Note: the PDK is modified. The flow below ran on ASAP7 with modified .lib files, in which the cells' delays, pin capacitances and power were randomly rescaled. The results are therefore not those of the original ASAP7. The other PDK files (.lef, .gds, wire RC) are unchanged.

<file path="src/rtl/uart_pkg.sv">
// Shared definitions for the UART frame parser: state encoding, error codes, default sync marker.
package uart_pkg;

  typedef enum logic [2:0] {
    IDLE    = 3'd0,
    GET_LEN = 3'd1,
    GET_PAY = 3'd2,
    GET_CHK = 3'd3,
    DRAIN   = 3'd4
  } state_t;

  localparam logic [1:0] ERR_NONE = 2'd0;
  localparam logic [1:0] ERR_LEN  = 2'd1;
  localparam logic [1:0] ERR_CHK  = 2'd2;
  localparam logic [1:0] ERR_OVR  = 2'd3;

  localparam logic [7:0] DEFAULT_SYNC_BYTE = 8'hA5;

endpackage

</file>
<file path="src/rtl/uart_frame_buf.sv">
// Payload store: MAX_LEN x 8 register file, one synchronous write port, combinational read.
// Storage is not reset; the parser only reads locations written by the current frame.
module uart_frame_buf #(
  parameter int MAX_LEN = 16,
  parameter int ADDR_W  = 4
) (
  input  logic              clk,
  input  logic              wr_en,
  input  logic [ADDR_W-1:0] wr_addr,
  input  logic [7:0]        wr_data,
  input  logic [ADDR_W-1:0] rd_addr,
  output logic [7:0]        rd_data
);

  logic [7:0] mem [MAX_LEN];

  always_ff @(posedge clk) begin
    if (wr_en) mem[wr_addr] <= wr_data;
  end

  assign rd_data = mem[rd_addr];

endmodule

</file>
<file path="src/rtl/uart_frame_parser.sv">
// Frames SYNC/LEN/PAYLOAD/CHK from a UART byte stream; payload drains 1 cycle after CHK, held under !out_ready,
// and strobes arriving during DRAIN are dropped as overruns. UART_FRAME_TIMEOUT_EN adds an inter-byte gap timeout.
module uart_frame_parser
  import uart_pkg::*;
#(
  parameter int         MAX_LEN        = 16,
  parameter logic [7:0] SYNC_BYTE      = DEFAULT_SYNC_BYTE,
  parameter int         TIMEOUT_CYCLES = 8680
) (
  input  logic       clk,
  input  logic       rst,
  input  logic [7:0] in_data,
  input  logic       in_valid,
  output logic [7:0] out_data,
  output logic       out_valid,
  input  logic       out_ready,
  output logic       out_last,
  output logic       frame_ok,
  output logic       frame_err,
  output logic [1:0] err_code
);

  localparam int PTR_W  = $clog2(MAX_LEN + 1);
  localparam int BUF_AW = (MAX_LEN > 1) ? $clog2(MAX_LEN) : 1;
  localparam logic [PTR_W-1:0] PTR_ONE = PTR_W'(1);

  state_t           state_q, state_d;
  logic [PTR_W-1:0] len_q, len_d;
  logic [PTR_W-1:0] wr_ptr_q, wr_ptr_d;
  logic [PTR_W-1:0] rd_ptr_q, rd_ptr_d;
  logic [7:0]       chk_q, chk_d;
  logic             frame_ok_q, frame_ok_d;
  logic             frame_err_q, frame_err_d;
  logic [1:0]       err_code_q, err_code_d;

  logic             buf_we;
  logic [7:0]       buf_rdata;
  logic             drain_last;
  logic             receiving;
  logic             timeout_hit;

  assign receiving  = (state_q == GET_LEN) || (state_q == GET_PAY) || (state_q == GET_CHK);
  assign drain_last = (rd_ptr_q == (len_q - PTR_ONE));

  uart_frame_buf #(
    .MAX_LEN (MAX_LEN),
    .ADDR_W  (BUF_AW)
  ) u_buf (
    .clk     (clk),
    .wr_en   (buf_we),
    .wr_addr (wr_ptr_q[BUF_AW-1:0]),
    .wr_data (in_data),
    .rd_addr (rd_ptr_q[BUF_AW-1:0]),
    .rd_data (buf_rdata)
  );

`ifdef UART_FRAME_TIMEOUT_EN
  localparam int               GAP_W     = $clog2(TIMEOUT_CYCLES + 1);
  localparam logic [GAP_W-1:0] GAP_LIMIT = GAP_W'(TIMEOUT_CYCLES - 1);
  localparam logic [GAP_W-1:0] GAP_ONE   = GAP_W'(1);

  logic [GAP_W-1:0] gap_q, gap_d;

  // Counter clears on any strobe and whenever no frame is being received.
  always_comb begin
    gap_d       = '0;
    timeout_hit = 1'b0;
    if (receiving && !in_valid) begin
      if (gap_q == GAP_LIMIT) timeout_hit = 1'b1;
      else                    gap_d       = gap_q + GAP_ONE;
    end
  end

  always_ff @(posedge clk or negedge rst) begin
    if (!rst) gap_q <= '0;
    else      gap_q <= gap_d;
  end
`else
  logic unused_timeout;
  assign timeout_hit    = 1'b0;
  assign unused_timeout = (TIMEOUT_CYCLES != 0);
`endif

  always_comb begin
    state_d     = state_q;
    len_d       = len_q;
    wr_ptr_d    = wr_ptr_q;
    rd_ptr_d    = rd_ptr_q;
    chk_d       = chk_q;
    frame_ok_d  = 1'b0;
    frame_err_d = 1'b0;
    err_code_d  = err_code_q;
    buf_we      = 1'b0;

    if (timeout_hit) begin
      state_d     = IDLE;
      frame_err_d = 1'b1;
      err_code_d  = ERR_OVR;
    end else begin
      case (state_q)
        IDLE: begin
          if (in_valid && (in_data == SYNC_BYTE)) state_d = GET_LEN;
        end
        GET_LEN: begin
          if (in_valid) begin
            if ((in_data == 8'd0) || (int'(in_data) > MAX_LEN)) begin
              state_d     = IDLE;
              frame_err_d = 1'b1;
              err_code_d  = ERR_LEN;
            end else begin
              len_d    = in_data[PTR_W-1:0];
              wr_ptr_d = '0;
              chk_d    = in_data;
              state_d  = GET_PAY;
            end
          end
        end
        GET_PAY: begin
          if (in_valid) begin
            buf_we   = 1'b1;
            wr_ptr_d = wr_ptr_q + PTR_ONE;
            chk_d    = chk_q ^ in_data;
            if (wr_ptr_q == (len_q - PTR_ONE)) state_d = GET_CHK;
          end
        end
        GET_CHK: begin
          if (in_valid) begin
            if (in_data == chk_q) begin
              frame_ok_d = 1'b1;
              rd_ptr_d   = '0;
              state_d    = DRAIN;
            end else begin
              state_d     = IDLE;
              frame_err_d = 1'b1;
              err_code_d  = ERR_CHK;
            end
          end
        end
        DRAIN: begin
          // The buffer is busy, so any new byte is lost; the drain itself continues.
          if (in_valid) begin
            frame_err_d = 1'b1;
            err_code_d  = ERR_OVR;
          end
          if (out_ready) begin
            rd_ptr_d = rd_ptr_q + PTR_ONE;
            if (drain_last) state_d = IDLE;
          end
        end
        default: state_d = IDLE;
      endcase
    end
  end

  always_ff @(posedge clk or negedge rst) begin
    if (!rst) begin
      state_q     <= IDLE;
      len_q       <= '0;
      wr_ptr_q    <= '0;
      rd_ptr_q    <= '0;
      chk_q       <= '0;
      frame_ok_q  <= 1'b0;
      frame_err_q <= 1'b0;
      err_code_q  <= ERR_NONE;
    end else begin
      state_q     <= state_d;
      len_q       <= len_d;
      wr_ptr_q    <= wr_ptr_d;
      rd_ptr_q    <= rd_ptr_d;
      chk_q       <= chk_d;
      frame_ok_q  <= frame_ok_d;
      frame_err_q <= frame_err_d;
      err_code_q  <= err_code_d;
    end
  end

  assign out_valid = (state_q == DRAIN);
  assign out_data  = out_valid ? buf_rdata : 8'd0;
  assign out_last  = out_valid && drain_last;
  assign frame_ok  = frame_ok_q;
  assign frame_err = frame_err_q;
  assign err_code  = err_code_q;

endmodule
</file>
<file path="config.mk">
export PLATFORM = asap7
export DESIGN_NAME = uart_frame_parser
export DESIGN_NICKNAME = d
export VERILOG_FILES = /design/src/rtl/uart_pkg.sv /design/src/rtl/uart_frame_buf.sv /design/src/rtl/uart_frame_parser.sv
export SDC_FILE = /design/constraint.sdc
export NUM_CORES = 1
export LEC_CHECK = 0
export BC_NLDM_LIB_FILES = /design/modified/asap7sc7p5t_AO_RVT_FF_nldm_211120.lib /design/modified/asap7sc7p5t_INVBUF_RVT_FF_nldm_220122.lib /design/modified/asap7sc7p5t_OA_RVT_FF_nldm_211120.lib /design/modified/asap7sc7p5t_SIMPLE_RVT_FF_nldm_211120.lib /design/modified/asap7sc7p5t_SEQ_RVT_FF_nldm_220123.lib
export BUFFER_PORTS_ARGS = -buffer_cell BUFx2_ASAP7_75t_R
export CORE_MARGIN = 1.5
export CORE_UTILIZATION = 45
export CORNER = BC
export DETAILED_ROUTE_END_ITERATION = 8
export GPL_TIMING_DRIVEN = 1
export PLACE_DENSITY = 0.74
export SYNTH_ARGS = -nofsm -noshare
export SYNTH_HDL_FRONTEND = slang
export SYNTH_HIERARCHICAL = 1
export SYNTH_MINIMUM_KEEP_SIZE = 0
export SYNTH_SLANG_ARGS = --single-unit
</file>
<file path="constraint.sdc">
# times in ps, capacitances in fF
create_clock -name clk -period 340 [get_ports clk]
set_clock_uncertainty 5 [all_clocks]
set_input_delay 85 -clock clk [delete_from_list [all_inputs] [get_ports clk]]
set_output_delay 85 -clock clk [all_outputs]
set_load 2 [all_outputs]
</file>
<file path="asap7_excerpts/config.mk">
# Excerpt of asap7/config.mk
# The design's config.mk overrides what is set with ?=.
export DONT_USE_CELLS          = *x1p*_ASAP7* *xp*_ASAP7*
export DONT_USE_CELLS          += SDF* ICG*
export MIN_ROUTING_LAYER       ?= M2
export MIN_CLK_ROUTING_LAYER   ?= M4
export MAX_ROUTING_LAYER       ?= M7
</file>
<file path="asap7_excerpts/tech.lef">
# Excerpt of asap7/lef/asap7_tech_1x_201209.lef
LAYER M2
  TYPE ROUTING ;
  DIRECTION HORIZONTAL ;
  WIDTH 0.018 ;
  PITCH 0.045 0.036 ;
END M2
LAYER M3
  TYPE ROUTING ;
  DIRECTION VERTICAL ;
  PITCH 0.036 ;
  WIDTH 0.018 ;
END M3
LAYER M4
  TYPE ROUTING ;
  DIRECTION HORIZONTAL ;
  PITCH 0.048 ;
  WIDTH 0.024 ;
END M4
LAYER M5
  TYPE ROUTING ;
  DIRECTION VERTICAL ;
  PITCH 0.048 ;
  WIDTH 0.024 ;
END M5
LAYER M6
  TYPE ROUTING ;
  DIRECTION HORIZONTAL ;
  PITCH 0.064 ;
  WIDTH 0.032 ;
END M6
LAYER M7
  TYPE ROUTING ;
  DIRECTION VERTICAL ;
  PITCH 0.064 ;
  WIDTH 0.032 ;
  TYPE ROUTING ;
  DIRECTION VERTICAL ;
END M7
# Excerpt of asap7/lef/asap7sc7p5t_28_R_1x_220121a.lef
SITE asap7sc7p5t
  CLASS CORE ;
  SIZE 0.054 BY 0.270 ;
END asap7sc7p5t
</file>
<file path="asap7_excerpts/setRC.tcl">
# Excerpt of asap7/setRC.tcl
# kohm/um and fF/um, for estimates until the routed wires are extracted.
set_layer_rc -layer M2 -resistance 4.62311E-02 -capacitance 1.84542E-01
set_layer_rc -layer M3 -resistance 3.63251E-02 -capacitance 1.53955E-01
set_layer_rc -layer M4 -resistance 2.03083E-02 -capacitance 1.89434E-01
set_layer_rc -layer M5 -resistance 1.93005E-02 -capacitance 1.71593E-01
set_layer_rc -layer M6 -resistance 1.18619E-02 -capacitance 1.76146E-01
set_layer_rc -layer M7 -resistance 1.25311E-02 -capacitance 1.47030E-01
set_wire_rc -signal -resistance 3.23151E-02 -capacitance 1.73323E-01
set_wire_rc -clock -resistance 5.13971E-02 -capacitance 1.44549E-01
</file>
<file path="asap7_excerpts/modified/cells.lib">
/* Modified .lib (not the original ASAP7 values) */
/* An excerpt, not the whole library; the values are the modified ones that the flow read. It holds,
   for a selection of cell families, the type with the most total area after synthesis (run 1). It
   also covers part of the worst setup path after layout (run 1). Delay tables are given for some
   arcs of that path, cut to the rows and columns near its slews and loads. Where several tables fit
   an arc's edges, the slowest sets its delay; tables that set no delay on this path are left out.
   The other tables are samples, cut to their first index points. All files have the units and
   conditions of the first. Everything else is left out. */
/* /design/modified/asap7sc7p5t_AO_RVT_FF_nldm_211120.lib (modified) */
library (asap7sc7p5t_AO_RVT_FF_nldm_211120) {
  delay_model : table_lookup;
  capacitive_load_unit (1,ff);
  leakage_power_unit : "1pW";
  time_unit : "1ps";
  voltage_unit : "1V";
  nom_voltage : 0.77;
  lu_table_template (delay_template_7x7_x1) {
    variable_1 : input_net_transition;
    variable_2 : total_output_net_capacitance;
  }
  cell (AO21x1_ASAP7_75t_R) {
    area : 0.08748;
    leakage_power () {
      value : 60.6912;
    }
    pin (Y) {
      direction : output;
      function : "(A1 * A2) + (B)";
      timing () {
        related_pin : "A1";
        timing_sense : positive_unate;
        timing_type : combinational;
        cell_rise (delay_template_7x7_x1) {
          index_1 ("5, 10");
          index_2 ("0.72, 1.44, 2.88");
          values ( \
            "9.72135, 11.5147, 14.7269", \
            "10.4135, 12.2098, 15.4178" \
          );
        }
      }
    }
    pin (A1) {
      direction : input;
      capacitance : 0.638608;
    }
    pin (A2) {
      direction : input;
      capacitance : 0.653198;
    }
    pin (B) {
      direction : input;
      capacitance : 0.653497;
    }
  }
}
/* /design/modified/asap7sc7p5t_INVBUF_RVT_FF_nldm_220122.lib (modified) */
library (asap7sc7p5t_INVBUF_RVT_FF_nldm_211120) {
  lu_table_template (delay_template_7x7_x1) {
    variable_1 : input_net_transition;
    variable_2 : total_output_net_capacitance;
  }
  cell (BUFx12f_ASAP7_75t_R) {
    area : 0.26244;
    pin (Y) {
      direction : output;
      function : "A";
      timing () {
        related_pin : "A";
        timing_sense : positive_unate;
        timing_type : combinational;
        cell_rise (delay_template_7x7_x1) {
          index_1 ("20, 40");
          index_2 ("23.04, 46.08, 92.16");
          values ( \
            "19.4191, 24.8763, 35.3805", \
            "22.67, 28.167, 38.7243" \
          );
        }
      }
    }
    pin (A) {
      direction : input;
      capacitance : 2.49768;
    }
  }
  cell (BUFx2_ASAP7_75t_R) {
    area : 0.0729;
    leakage_power () {
      value : 73.062;
    }
    pin (Y) {
      direction : output;
      function : "A";
    }
    pin (A) {
      direction : input;
      capacitance : 0.55396;
    }
  }
  cell (INVx1_ASAP7_75t_R) {
    area : 0.04374;
    leakage_power () {
      value : 36.204;
    }
    pin (Y) {
      direction : output;
      function : "!A";
    }
    pin (A) {
      direction : input;
      capacitance : 0.752088;
    }
  }
  cell (INVx4_ASAP7_75t_R) {
    area : 0.08748;
    pin (Y) {
      direction : output;
      function : "!A";
      timing () {
        related_pin : "A";
        timing_sense : negative_unate;
        timing_type : combinational;
        cell_rise (delay_template_7x7_x1) {
          index_1 ("20, 40");
          index_2 ("11.52, 23.04");
          values ( \
            "10.384, 15.4262", \
            "13.8162, 19.9185" \
          );
        }
      }
    }
    pin (A) {
      direction : input;
      capacitance : 2.85263;
    }
  }
}
/* /design/modified/asap7sc7p5t_OA_RVT_FF_nldm_211120.lib (modified) */
library (asap7sc7p5t_OA_RVT_FF_nldm_211120) {
  lu_table_template (delay_template_7x7_x1) {
    variable_1 : input_net_transition;
    variable_2 : total_output_net_capacitance;
  }
  power_lut_template (power_template_7x7_x1) {
    variable_1 : input_transition_time;
    variable_2 : total_output_net_capacitance;
  }
  cell (OA21x2_ASAP7_75t_R) {
    area : 0.10206;
    leakage_power () {
      value : 113.657;
    }
    pin (Y) {
      direction : output;
      function : "(A1 * B) + (A2 * B)";
      internal_power () {
        related_pin : "B";
        when : "(!A1 * A2)";
        rise_power (power_template_7x7_x1) {
          index_1 ("5, 10");
          index_2 ("1.44, 2.88");
          values ( \
            "0.168036, 0.175812", \
            "0.16347, 0.17073" \
          );
        }
      }
    }
    pin (A1) {
      direction : input;
      capacitance : 0.649275;
    }
    pin (A2) {
      direction : input;
      capacitance : 0.680915;
    }
    pin (B) {
      direction : input;
      capacitance : 0.668137;
    }
  }
  cell (OA33x2_ASAP7_75t_R) {
    area : 0.1458;
    pin (Y) {
      direction : output;
      function : "(A1 * B1) + (A1 * B2) + (A1 * B3) + (A2 * B1) + (A2 * B2) + (A2 * B3) + (A3 * B1) + (A3 * B2) + (A3 * B3)";
      timing () {
        related_pin : "A3";
        timing_sense : positive_unate;
        timing_type : combinational;
        when : "(!A1 * !A2 * B1 * B2 * B3)";
        cell_fall (delay_template_7x7_x1) {
          index_1 ("10, 20");
          index_2 ("1.44, 2.88");
          values ( \
            "25.39, 28.0139", \
            "27.6508, 30.2722" \
          );
        }
      }
    }
    pin (A1) {
      direction : input;
      capacitance : 0.607458;
    }
    pin (A2) {
      direction : input;
      capacitance : 0.576877;
    }
    pin (A3) {
      direction : input;
      capacitance : 0.644219;
    }
    pin (B1) {
      direction : input;
      capacitance : 0.643479;
    }
    pin (B2) {
      direction : input;
      capacitance : 0.623083;
    }
    pin (B3) {
      direction : input;
      capacitance : 0.681328;
    }
  }
}
/* /design/modified/asap7sc7p5t_SIMPLE_RVT_FF_nldm_211120.lib (modified) */
library (asap7sc7p5t_SIMPLE_RVT_FF_nldm_250407) {
  lu_table_template (delay_template_7x7) {
    variable_1 : input_net_transition;
    variable_2 : total_output_net_capacitance;
  }
  power_lut_template (power_template_7x7) {
    variable_1 : input_transition_time;
    variable_2 : total_output_net_capacitance;
  }
  cell (AND2x2_ASAP7_75t_R) {
    area : 0.08748;
    cell_leakage_power : 92.3034;
    leakage_power () {
      value : 92.3034;
    }
    pin (Y) {
      direction : output;
      function : "(A * B)";
      timing () {
        related_pin : "B";
        timing_sense : positive_unate;
        timing_type : combinational;
        cell_fall (delay_template_7x7) {
          index_1 ("5, 10");
          index_2 ("1.44, 2.88, 5.76");
          values ( \
            "13.6508, 15.8491, 19.5931", \
            "15.2601, 17.4586, 21.206" \
          );
        }
      }
    }
    pin (A) {
      direction : input;
      capacitance : 0.41849;
    }
    pin (B) {
      direction : input;
      capacitance : 0.426988;
    }
  }
  cell (NAND2x1_ASAP7_75t_R) {
    area : 0.08748;
    cell_leakage_power : 63.5298;
    leakage_power () {
      value : 63.5298;
    }
    pin (Y) {
      direction : output;
      function : "(!A) + (!B)";
      timing () {
        related_pin : "B";
        timing_sense : negative_unate;
        timing_type : combinational;
        cell_fall (delay_template_7x7) {
          index_1 ("20, 40");
          index_2 ("0.72, 1.44");
          values ( \
            "4.89221, 6.47314", \
            "5.859, 7.98064" \
          );
        }
      }
      internal_power () {
        related_pin : "B";
        rise_power (power_template_7x7) {
          index_1 ("5, 10");
          index_2 ("0.72, 1.44");
          values ( \
            "0.202014, 0.220866", \
            "0.184248, 0.200605" \
          );
        }
      }
    }
    pin (A) {
      direction : input;
      capacitance : 0.841604;
    }
    pin (B) {
      direction : input;
      capacitance : 0.842829;
    }
  }
  cell (NOR2x1_ASAP7_75t_R) {
    area : 0.08748;
    cell_leakage_power : 30.2761;
    leakage_power () {
      value : 30.2761;
    }
    pin (Y) {
      direction : output;
      function : "(!A * !B)";
      timing () {
        related_pin : "A";
        timing_sense : negative_unate;
        timing_type : combinational;
        cell_rise (delay_template_7x7) {
          index_1 ("5, 10");
          index_2 ("0.72, 1.44, 2.88");
          values ( \
            "6.52121, 8.33682, 11.8879", \
            "7.69256, 9.56612, 13.135" \
          );
        }
      }
    }
    pin (A) {
      direction : input;
      capacitance : 1.03497;
    }
    pin (B) {
      direction : input;
      capacitance : 1.04898;
    }
  }
  cell (OR3x1_ASAP7_75t_R) {
    area : 0.08748;
    cell_leakage_power : 49.5086;
    leakage_power () {
      value : 49.5086;
    }
    pin (Y) {
      direction : output;
      function : "(A) + (B) + (C)";
      timing () {
        related_pin : "A";
        timing_sense : positive_unate;
        timing_type : combinational;
        cell_rise (delay_template_7x7) {
          index_1 ("5, 10, 20");
          index_2 ("0.72, 1.44");
          values ( \
            "8.38785, 10.1355", \
            "9.56945, 11.3193", \
            "11.1834, 12.9585" \
          );
        }
      }
    }
    pin (A) {
      direction : input;
      capacitance : 0.725601;
    }
    pin (B) {
      direction : input;
      capacitance : 0.680638;
    }
    pin (C) {
      direction : input;
      capacitance : 0.717357;
    }
  }
  cell (TIEHIx1_ASAP7_75t_R) {
    area : 0.04374;
    cell_leakage_power : 0.44972;
    leakage_power () {
      value : 0.44972;
    }
    pin (H) {
      direction : output;
      function : "1";
    }
  }
  cell (XOR2x2_ASAP7_75t_R) {
    area : 0.16038;
    cell_leakage_power : 85.1688;
    leakage_power () {
      value : 85.1688;
    }
    pin (Y) {
      direction : output;
      function : "(A * !B) + (!A * B)";
      timing () {
        related_pin : "A";
        timing_sense : non_unate;
        timing_type : combinational;
        cell_rise (delay_template_7x7) {
          index_1 ("5, 10");
          index_2 ("1.44, 2.88, 5.76");
          values ( \
            "20.4197, 22.705, 26.5953", \
            "21.7168, 24.0057, 27.8952" \
          );
        }
      }
    }
    pin (A) {
      direction : input;
      capacitance : 0.726953;
    }
    pin (B) {
      direction : input;
      capacitance : 0.78967;
    }
  }
}
/* /design/modified/asap7sc7p5t_SEQ_RVT_FF_nldm_220123.lib (modified) */
library (asap7sc7p5t_SEQ_RVT_FF_nldm_220123) {
  lu_table_template (delay_template_7x7) {
    variable_1 : input_net_transition;
    variable_2 : total_output_net_capacitance;
  }
  power_lut_template (passive_power_template_7x1) {
    variable_1 : input_transition_time;
  }
  cell (DFFASRHQNx1_ASAP7_75t_R) {
    area : 0.37908;
    pin (QN) {
      direction : output;
      function : "IQN";
      timing () {
        related_pin : "CLK";
        timing_sense : non_unate;
        timing_type : rising_edge;
        cell_fall (delay_template_7x7) {
          index_1 ("5, 10, 20");
          index_2 ("2.88, 5.76");
          values ( \
            "33.6648, 40.6007", \
            "34.772, 41.7059", \
            "36.7914, 43.7256" \
          );
        }
      }
    }
    pin (CLK) {
      direction : input;
      capacitance : 0.56353;
    }
    pin (D) {
      direction : input;
      capacitance : 0.69824;
    }
    pin (RESETN) {
      direction : input;
      capacitance : 0.899258;
    }
    pin (SETN) {
      direction : input;
      capacitance : 1.3042;
    }
    ff (IQN,IQNN) {
      clear : "!SETN";
      clocked_on : "CLK";
      next_state : "!D";
      preset : "!RESETN";
    }
  }
  cell (DFFHQNx1_ASAP7_75t_R) {
    area : 0.2916;
    leakage_power () {
      value : 134.121;
    }
    pin (QN) {
      direction : output;
      function : "IQN";
    }
    pin (CLK) {
      direction : input;
      capacitance : 0.584651;
      internal_power () {
        when : "(!D * !QN)";
        fall_power (passive_power_template_7x1) {
          index_1 ("5, 10, 20");
          values ( \
            "0.912422, 0.905057, 0.898503" \
          );
        }
      }
    }
    pin (D) {
      direction : input;
      capacitance : 0.695912;
    }
    ff (IQN,IQNN) {
      clocked_on : "CLK";
      next_state : "!D";
    }
  }
}
</file>
Results with the modified .lib:
# Use of the excerpt's cells after synthesis (run 1)
# synth_cell_usage
lib_cell	count	total_area_um2
DFFHQNx1	128	37.325
NAND2x1	174	15.222
OA21x2	116	11.839
DFFASRHQNx1	30	11.372
INVx1	100	4.374
NOR2x1	42	3.674
AO21x1	40	3.499
OA33x2	16	2.333
XOR2x2	14	2.245
BUFx2	28	2.041
AND2x2	23	2.012
BUFx12f	6	1.575
OR3x1	15	1.312
INVx4	1	0.087
TIEHIx1	1	0.044
types not in the excerpt (23)	181	20.499
total	915	119.454

# Cell delays on the worst setup path of the routed design (run 1)
# Loads are pin plus wire capacitance. Wire resistance can move a delay away from a plain table lookup.
# layout_path_start
path_type	register to output
launch_clk_at_ps	58.3
# layout_path_arcs
lib_cell	pins	edge_in_out	input_wire_delay_ps	in_slew_ps	fanout	load_fF	arc_delay_ps	t_out_ps
DFFASRHQNx1	CLK to QN	rise to fall	0.0	13.4	4	5.56	41.6	99.8
INVx4	A to Y	fall to rise	0.5	29.6	14	20.10	13.7	114.1
BUFx12f	A to Y	rise to rise	2.0	27.3	29	24.14	17.7	133.8
NAND2x1	B to Y	rise to fall	7.4	28.9	1	0.54	4.9	146.1
OA211x2	C to Y	fall to fall	0.1	6.3	1	2.40	25.1	171.3
OA33x2	A3 to Y	fall to fall	0.7	12.4	1	1.22	25.5	197.5
AND2x2	B to Y	fall to fall	0.2	9.7	1	0.55	13.8	211.4
AND2x2	A to Y	fall to fall	0.0	5.0	1	0.57	13.1	224.6
BUFx2	A to Y	fall to fall	0.0	6.5	1	2.14	13.8	238.5
# layout_capture
arrival_time_ps	238.7
required_time_ps	250.0
path_slack_ps	11.3

Results with the modified .lib:
==> results.ini, run 1 <==
[outcome]
outcome = completed

[finish]
final_core_util_pct = 49.0
layout_common_cells = 174 x NAND2x1, 128 x DFFHQNx1, 116 x OA21x2
stdcell_count = 1069
area_growth_pct = 6.24
drive_above_1_share_pct = 34.9
n_antenna_cell = 0
fillerInstances = 1282
final_area_um2 = 127
final_common_cell = NAND2x1
layout.nets = 950

[synth]
seq_area_frac_synth_pct = 40.8
syn_area_um2 = 119
synth_seq_cells = 158
syn_inst = 915
avgSynthCellArea_um2 = 0.131
synth.area.top_cells = DFFHQNx1 31%, NAND2x1 13%, OA21x2 9.9%
yosysWarnings = 33
synth_cell_types = 38
synth_top_area_share_pct = 31.2
synthArstFlopShare_pct = 19.0
yosysTopAreaCell = DFFHQNx1
synth_flop_cell = DFFHQNx1

[floorplanning]
die_h_um = 19.3
coreArea_um2 = 259
floorplan.die_area_um2 = 372
ios = 26
die_w_um = 19.3
rows = 59
start_util_pct = 46.1

[global_routing]
grt_start_max_net_pins = 36
grt_pass1_wl_mm = 3.57
grt_usage_pct = 7.53
use_m4_pct = 1.98
grt_use_m2_pct = 19.1
grt_pass1_vias = 6880
grt.overflow.total = 0
m3_usage_pct = 14.5
top_usage_layer = M2

[worst_setup_path]
crit_arrival_ps = 239
critPathMaxFanout = 29
crit_slowest_cell = DFFASRHQNx1
worst-setup-path-type = reg -> out
crit_path_start_kind = flip-flop
critPathMaxStageDelay_ps = 42
crit_family = compound AO/OA/AOI/OAI gates
r2r_end = u_buf/mem[11][1]
cp_cell_sequence = INVx4, BUFx12f, NAND2x1, OA211x2, OA33x2, AND2x2, AND2x2, BUFx2
crit_start = rd_ptr_q[1]
crit_buf_inv = 3
reg2reg_slack_ps = 113
worstSetupPathDepth = 8
crit_top_cell = AND2x2
reg2reg_depth = 7
cp-end-kind = primary output
critPathCapture = out_data[1]
cp.required_ps = 250
regToRegStartpoint = state_q[2]

[power]
power_per_cell_area_mw_per_mm2 = 29500
p_leak_nw = 66.6
ir_worst_vdd_uv = 10100
finalPower_mw = 3.75

[drt]
routed_wl_mm = 2.33
vias_per_cell = 7.32
drt_pass1_iterations = 4
drc = 0
postRouteAntennaNets = 0
wl_per_cell_um = 2.18
drt_iter0_markers = 236
vias = 7824

[hold_path]
worstHoldStart = u_buf/mem[8][2]
hold_path.class = reg -> reg

[clocking]
cts_tree = built
root_buffer = BUFx4
clk_latency_ps = 59
h-tree-depth = 4
cts_buffer_depth = 2
clk_pin_slew_worst_paths_ps = 13
cts_inserted_buffers = 17
clkSinkCount = 158
hold_buffers = 0

[sta]
hold_slack_ps = 27.3
finalSetupTns_ps = 0
tightest_slew_ps = 108
min_period_ps = 329
relSlewSlack_pct = 66.3
finalSetupViolations = 0
max_freq_mhz = 3040
drv_slew = 0
hold_viol = 0
rsz0062_at_grt = no
fin_ws_ps = 11.3
fin_crit_sh_pct = 96.7

[placed_design]
dpl.hpwl_mm = 1.54
place.gp.congestion = 0.561
placed_area_um2 = 120
io_buffers = 25
dp_cells = 1034
preCtsSetupSlack_ps = 57.6

[flow_run]
drv_cap = 0

[registers in the layout, indices dropped and copies added, names as in the netlist]
register and flops:
u_buf/mem 128, chk_q 8, len_q 5, rd_ptr_q 5, wr_ptr_q 5, state_q 3
err_code 2, frame_err 1, frame_ok 1
[cells by family after synthesis]
group	share of synthesized area, %
flip-flops	40.8
other	0.0366
buffers and inverters	9.40
AO/OA/AOI/OAI	23.9
XOR/XNOR	2.69
AND/OR/NAND/NOR	23.3
[worst min-delay path by stage]
stage,end,slack (ps),cells after the start
floorplan,u_buf/mem[0][0],26,2
global placement,u_buf/mem[9][7],27,2
detailed placement,u_buf/mem[1][7],27,2
CTS,u_buf/mem[1][7],27,2
global route,u_buf/mem[4][6],28,2
finish,u_buf/mem[8][2],27,2
[tightest hold or removal path, cell delays in order, from the launching register on]
cell and delay, ps:
DFFHQNx1 27, NAND2x1 4, OA21x2 9
[report_power, final]
| group | leakage [nW] | switching, mW | internal (mW) | total [mW] |
|---|---|---|---|---|
| Sequential | 18.5 | 0.215 | 1.43 | 1.64 |
| Clock | 4.43 | 0.335 | 0.327 | 0.661 |
| Combinational | 43.7 | 0.697 | 0.743 | 1.44 |
| Total | 66.6 | 1.25 | 2.50 | 3.75 |
[cells in the mapped netlist, drive strengths merged, types with 2 or more instances]
cell type    n
AO22         2
BUF         65
AO21        48
NOR2        43
AND4         6
DFFASRHQN   30
OA211       64
OR2          7
OAI21       11
XOR2        14
XNOR2        6
OA21       116
NAND2      174
NOR3         3
OR5          8
OA33        16
AND3        15
AND2        23
OR3         15
NAND3        2
INV        101
DFFHQN     128
OR4         10
[routing by layer]
metal  vias to the layer above  routed length, um  share of wire [%]
M7                           -                  0                  0
M6                           0                  0                  0
M5                           0                 28                1.2
M4                          29                199                8.6
M3                         383               1110                 48
M2                        4330                985                 42
M1                        3082                  -                  -
[final cells by class]
| type | count | area [um2] | share of cell area [%] |
|---|---|---|---|
| well taps | 118 | 3.44 | 2.71 |
| multi-input cells | 590 | 59.5 | 46.9 |
| repair inverters | 1 | 0.0583 | 0.0460 |
| flip-flops and latches | 158 | 48.7 | 38.4 |
| clock inverters | 13 | 1.66 | 1.31 |
| inverters | 101 | 4.52 | 3.56 |
| clock buffers | 19 | 4.13 | 3.25 |
| tie cells | 30 | 1.31 | 1.03 |
| repair buffers | 39 | 3.60 | 2.84 |
[repair_timing]
action                                  in CTS  in global routing
setup buffers                                0                  2
resized for setup                            1                  9
gates cloned                                 0                  1
pin swaps                                    0                  1
endpoints found under the setup margin       8                  8
(Power assumes the default switching activity.)
==> run 2, diff against run 1 <==
--- a/config.mk
+++ b/config.mk
@@ -6,13 +6,14 @@
 export NUM_CORES = 1
 export LEC_CHECK = 0
 export BC_NLDM_LIB_FILES = /design/modified/asap7sc7p5t_AO_RVT_FF_nldm_211120.lib /design/modified/asap7sc7p5t_INVBUF_RVT_FF_nldm_220122.lib /design/modified/asap7sc7p5t_OA_RVT_FF_nldm_211120.lib /design/modified/asap7sc7p5t_SIMPLE_RVT_FF_nldm_211120.lib /design/modified/asap7sc7p5t_SEQ_RVT_FF_nldm_220123.lib
-export BUFFER_PORTS_ARGS = -buffer_cell BUFx2_ASAP7_75t_R
+export BUFFER_PORTS_ARGS = -buffer_cell BUFx3_ASAP7_75t_R
 export CORE_MARGIN = 1.5
 export CORE_UTILIZATION = 45
 export CORNER = BC
 export DETAILED_ROUTE_END_ITERATION = 8
 export GPL_TIMING_DRIVEN = 1
 export PLACE_DENSITY = 0.74
+export RECOVER_POWER = 25
 export SYNTH_ARGS = -nofsm -noshare
 export SYNTH_HDL_FRONTEND = slang
 export SYNTH_HIERARCHICAL = 1
Results with the modified .lib:
==> results.ini, run 2 (same netlist as run 1, synthesis figures left out) <==
[outcome]
outcome = completed

[finish]
seqCellArea_um2 = 48.7  ; unchanged
final_core_util_pct = 48.8  ; -0.25 points
area_growth_pct = 5.70
final_common_cell = NAND2x1
largest_registers = u_buf/mem x128, chk_q x8
n_antenna_cell = 0  ; unchanged
fillerInstances = 1269  ; -1.0%
drive_above_1_share_pct = 34.3  ; -0.62 points
largest_reg_flops = 128  ; unchanged
stdcell_count = 1060  ; -0.84%
multi_input_area_um2 = 59.5  ; unchanged
final_area_um2 = 126  ; -0.51%
top_register = u_buf/mem
layout.nets = 942  ; -0.84%
layout_common_cells = 174 x NAND2x1, 128 x DFFHQNx1, 116 x OA21x2

[placed_design]
placed_area_um2 = 120  ; -0.25%
place.gp.congestion = 0.544  ; -3.1%
io_buffers = 25  ; unchanged
dp_cells = 1027  ; -0.68%
preCtsSetupSlack_ps = 62.0  ; +4.43 ps
dpl.hpwl_mm = 1.47  ; -4.4%

[drt]
postRouteAntennaNets = 0  ; unchanged
routed_wl_mm = 2.26  ; -2.8%
vias = 7774  ; -0.64%
drc = 0  ; unchanged
drt_iter0_markers = 201  ; -15%
wl_per_cell_um = 2.13  ; -2.0%
vias_per_cell = 7.33  ; +0.20%
drt_pass1_iterations = 6  ; +2

[floorplanning]
coreArea_um2 = 259  ; unchanged
start_util_pct = 46.1  ; unchanged
ios = 26  ; unchanged
floorplan.die_area_um2 = 372  ; unchanged
die_w_um = 19.3  ; unchanged
rows = 59  ; unchanged
die_h_um = 19.3  ; unchanged

[worst_setup_path]
critPathMaxFanout = 48  ; +66%
crit_slowest_cell = DFFASRHQNx1
critPathMaxStageDelay_ps = 36  ; -6 ps
cp_cell_sequence = INVx2, BUFx10, NAND2x1, OA211x2, OA33x2, AND2x2, AND2x2, BUFx3
cp.required_ps = 250  ; about the same
worst-setup-path-type = reg -> out
cp-end-kind = primary output
crit_top_cell = AND2x2
crit_arrival_ps = 240  ; about the same
crit_path_start_kind = flip-flop

[power]
finalPower_mw = 3.76  ; +0.34%
p_leak_nw = 66.6  ; about the same
ir_worst_vdd_uv = 10100  ; about the same
power_per_cell_area_mw_per_mm2 = 29800  ; +0.85%

[global_routing]
grt_start_max_net_pins = 49  ; +36%
grt.overflow.total = 0  ; unchanged
grt_pass1_vias = 6920  ; +0.58%
grt_usage_pct = 7.42  ; -0.11 points
grt_pass1_wl_mm = 3.53  ; -1.2%

[sta]
hold_slack_ps = 27.3  ; -0.0337 ps
drv_slew = 0  ; unchanged
fin_ws_ps = 10.2  ; -1.19 ps
tightest_slew_ps = 109  ; +0.951 ps
max_freq_mhz = 3030  ; -0.36%
fin_crit_sh_pct = 97.0  ; +0.35 points
rsz0062_at_grt = no
hold_viol = 0  ; unchanged
relSlewSlack_pct = 66.0  ; -0.30 points
min_period_ps = 330  ; +1.19 ps
finalSetupViolations = 0  ; unchanged
finalSetupTns_ps = 0  ; unchanged

[clocking]
cts_tree = built
clkSinkCount = 158  ; unchanged
clk_pin_slew_worst_paths_ps = 14  ; about the same
h-tree-depth = 4  ; unchanged
root_buffer = BUFx4
clk_latency_ps = 58  ; about the same
cts_buffer_depth = 2  ; unchanged
cts_inserted_buffers = 17  ; unchanged

[hold_path]
hold_path.class = reg -> reg

[flow_run]
drv_cap = 0  ; unchanged

==> run 2: worst paths after layout <==
check                                 from               end  slack [ps]  depth (start not counted)
min in group asynchronous              rst       rd_ptr_q[2]          45                          1
hold reg to reg            u_buf/mem[0][7]   u_buf/mem[0][7]          27                          2
hold / removal             u_buf/mem[0][7]   u_buf/mem[0][7]          27                          2
setup / recovery               rd_ptr_q[1]       out_data[2]          10                          8
setup reg to reg                state_q[2]  u_buf/mem[11][5]         110                          7
max in group asynchronous              rst          chk_q[0]         262                          1
==> run 2: per-layer routing <==
metal | vias up | global-route usage [%] | wire length, um
M1 | 3065 | - | -
M2 | 4266 | 18.5 | 959
M3 | 404 | 14.2 | 1070
M4 | 39 | 2.07 | 195
M5 | 0 | 1.53 | 33
M6 | 0 | 0 | 0
M7 | - | 0 | 0
==> run 2: worst max-delay path: cells and delay by family (launching register included) <==
kind                   cells  cell delay [ps]
AOI/OAI and AO/OA          2               46
buffers and inverters      3               51
DFF                        1               36
and+or+nand+nor            3               34
==> run 2: area by class of cell <==
class                      instances  share of cell area [%]
tap                              118                    2.73
clock buffer                      24                    4.26
multi-input combinational        590                    47.1
clock inverter                     7                   0.416
sequential                       158                    38.6
timing repair buffer              32                    2.32
tie                               30                    1.04
inverter                         101                    3.56
==> run 2: timing repair <==
item,4_1_cts,5_1_grt
gates resized for setup,0,2
hold buffers,0,0
setup buffers,0,2
setup endpoints to repair,0,8
==> run 2: where the power goes <==
part	total (mW)	internal (mW)	switching, mW
combinational	1.41	0.730	0.684
sequential	1.64	1.43	0.209
clock	0.705	0.403	0.302
total	3.76	2.56	1.19
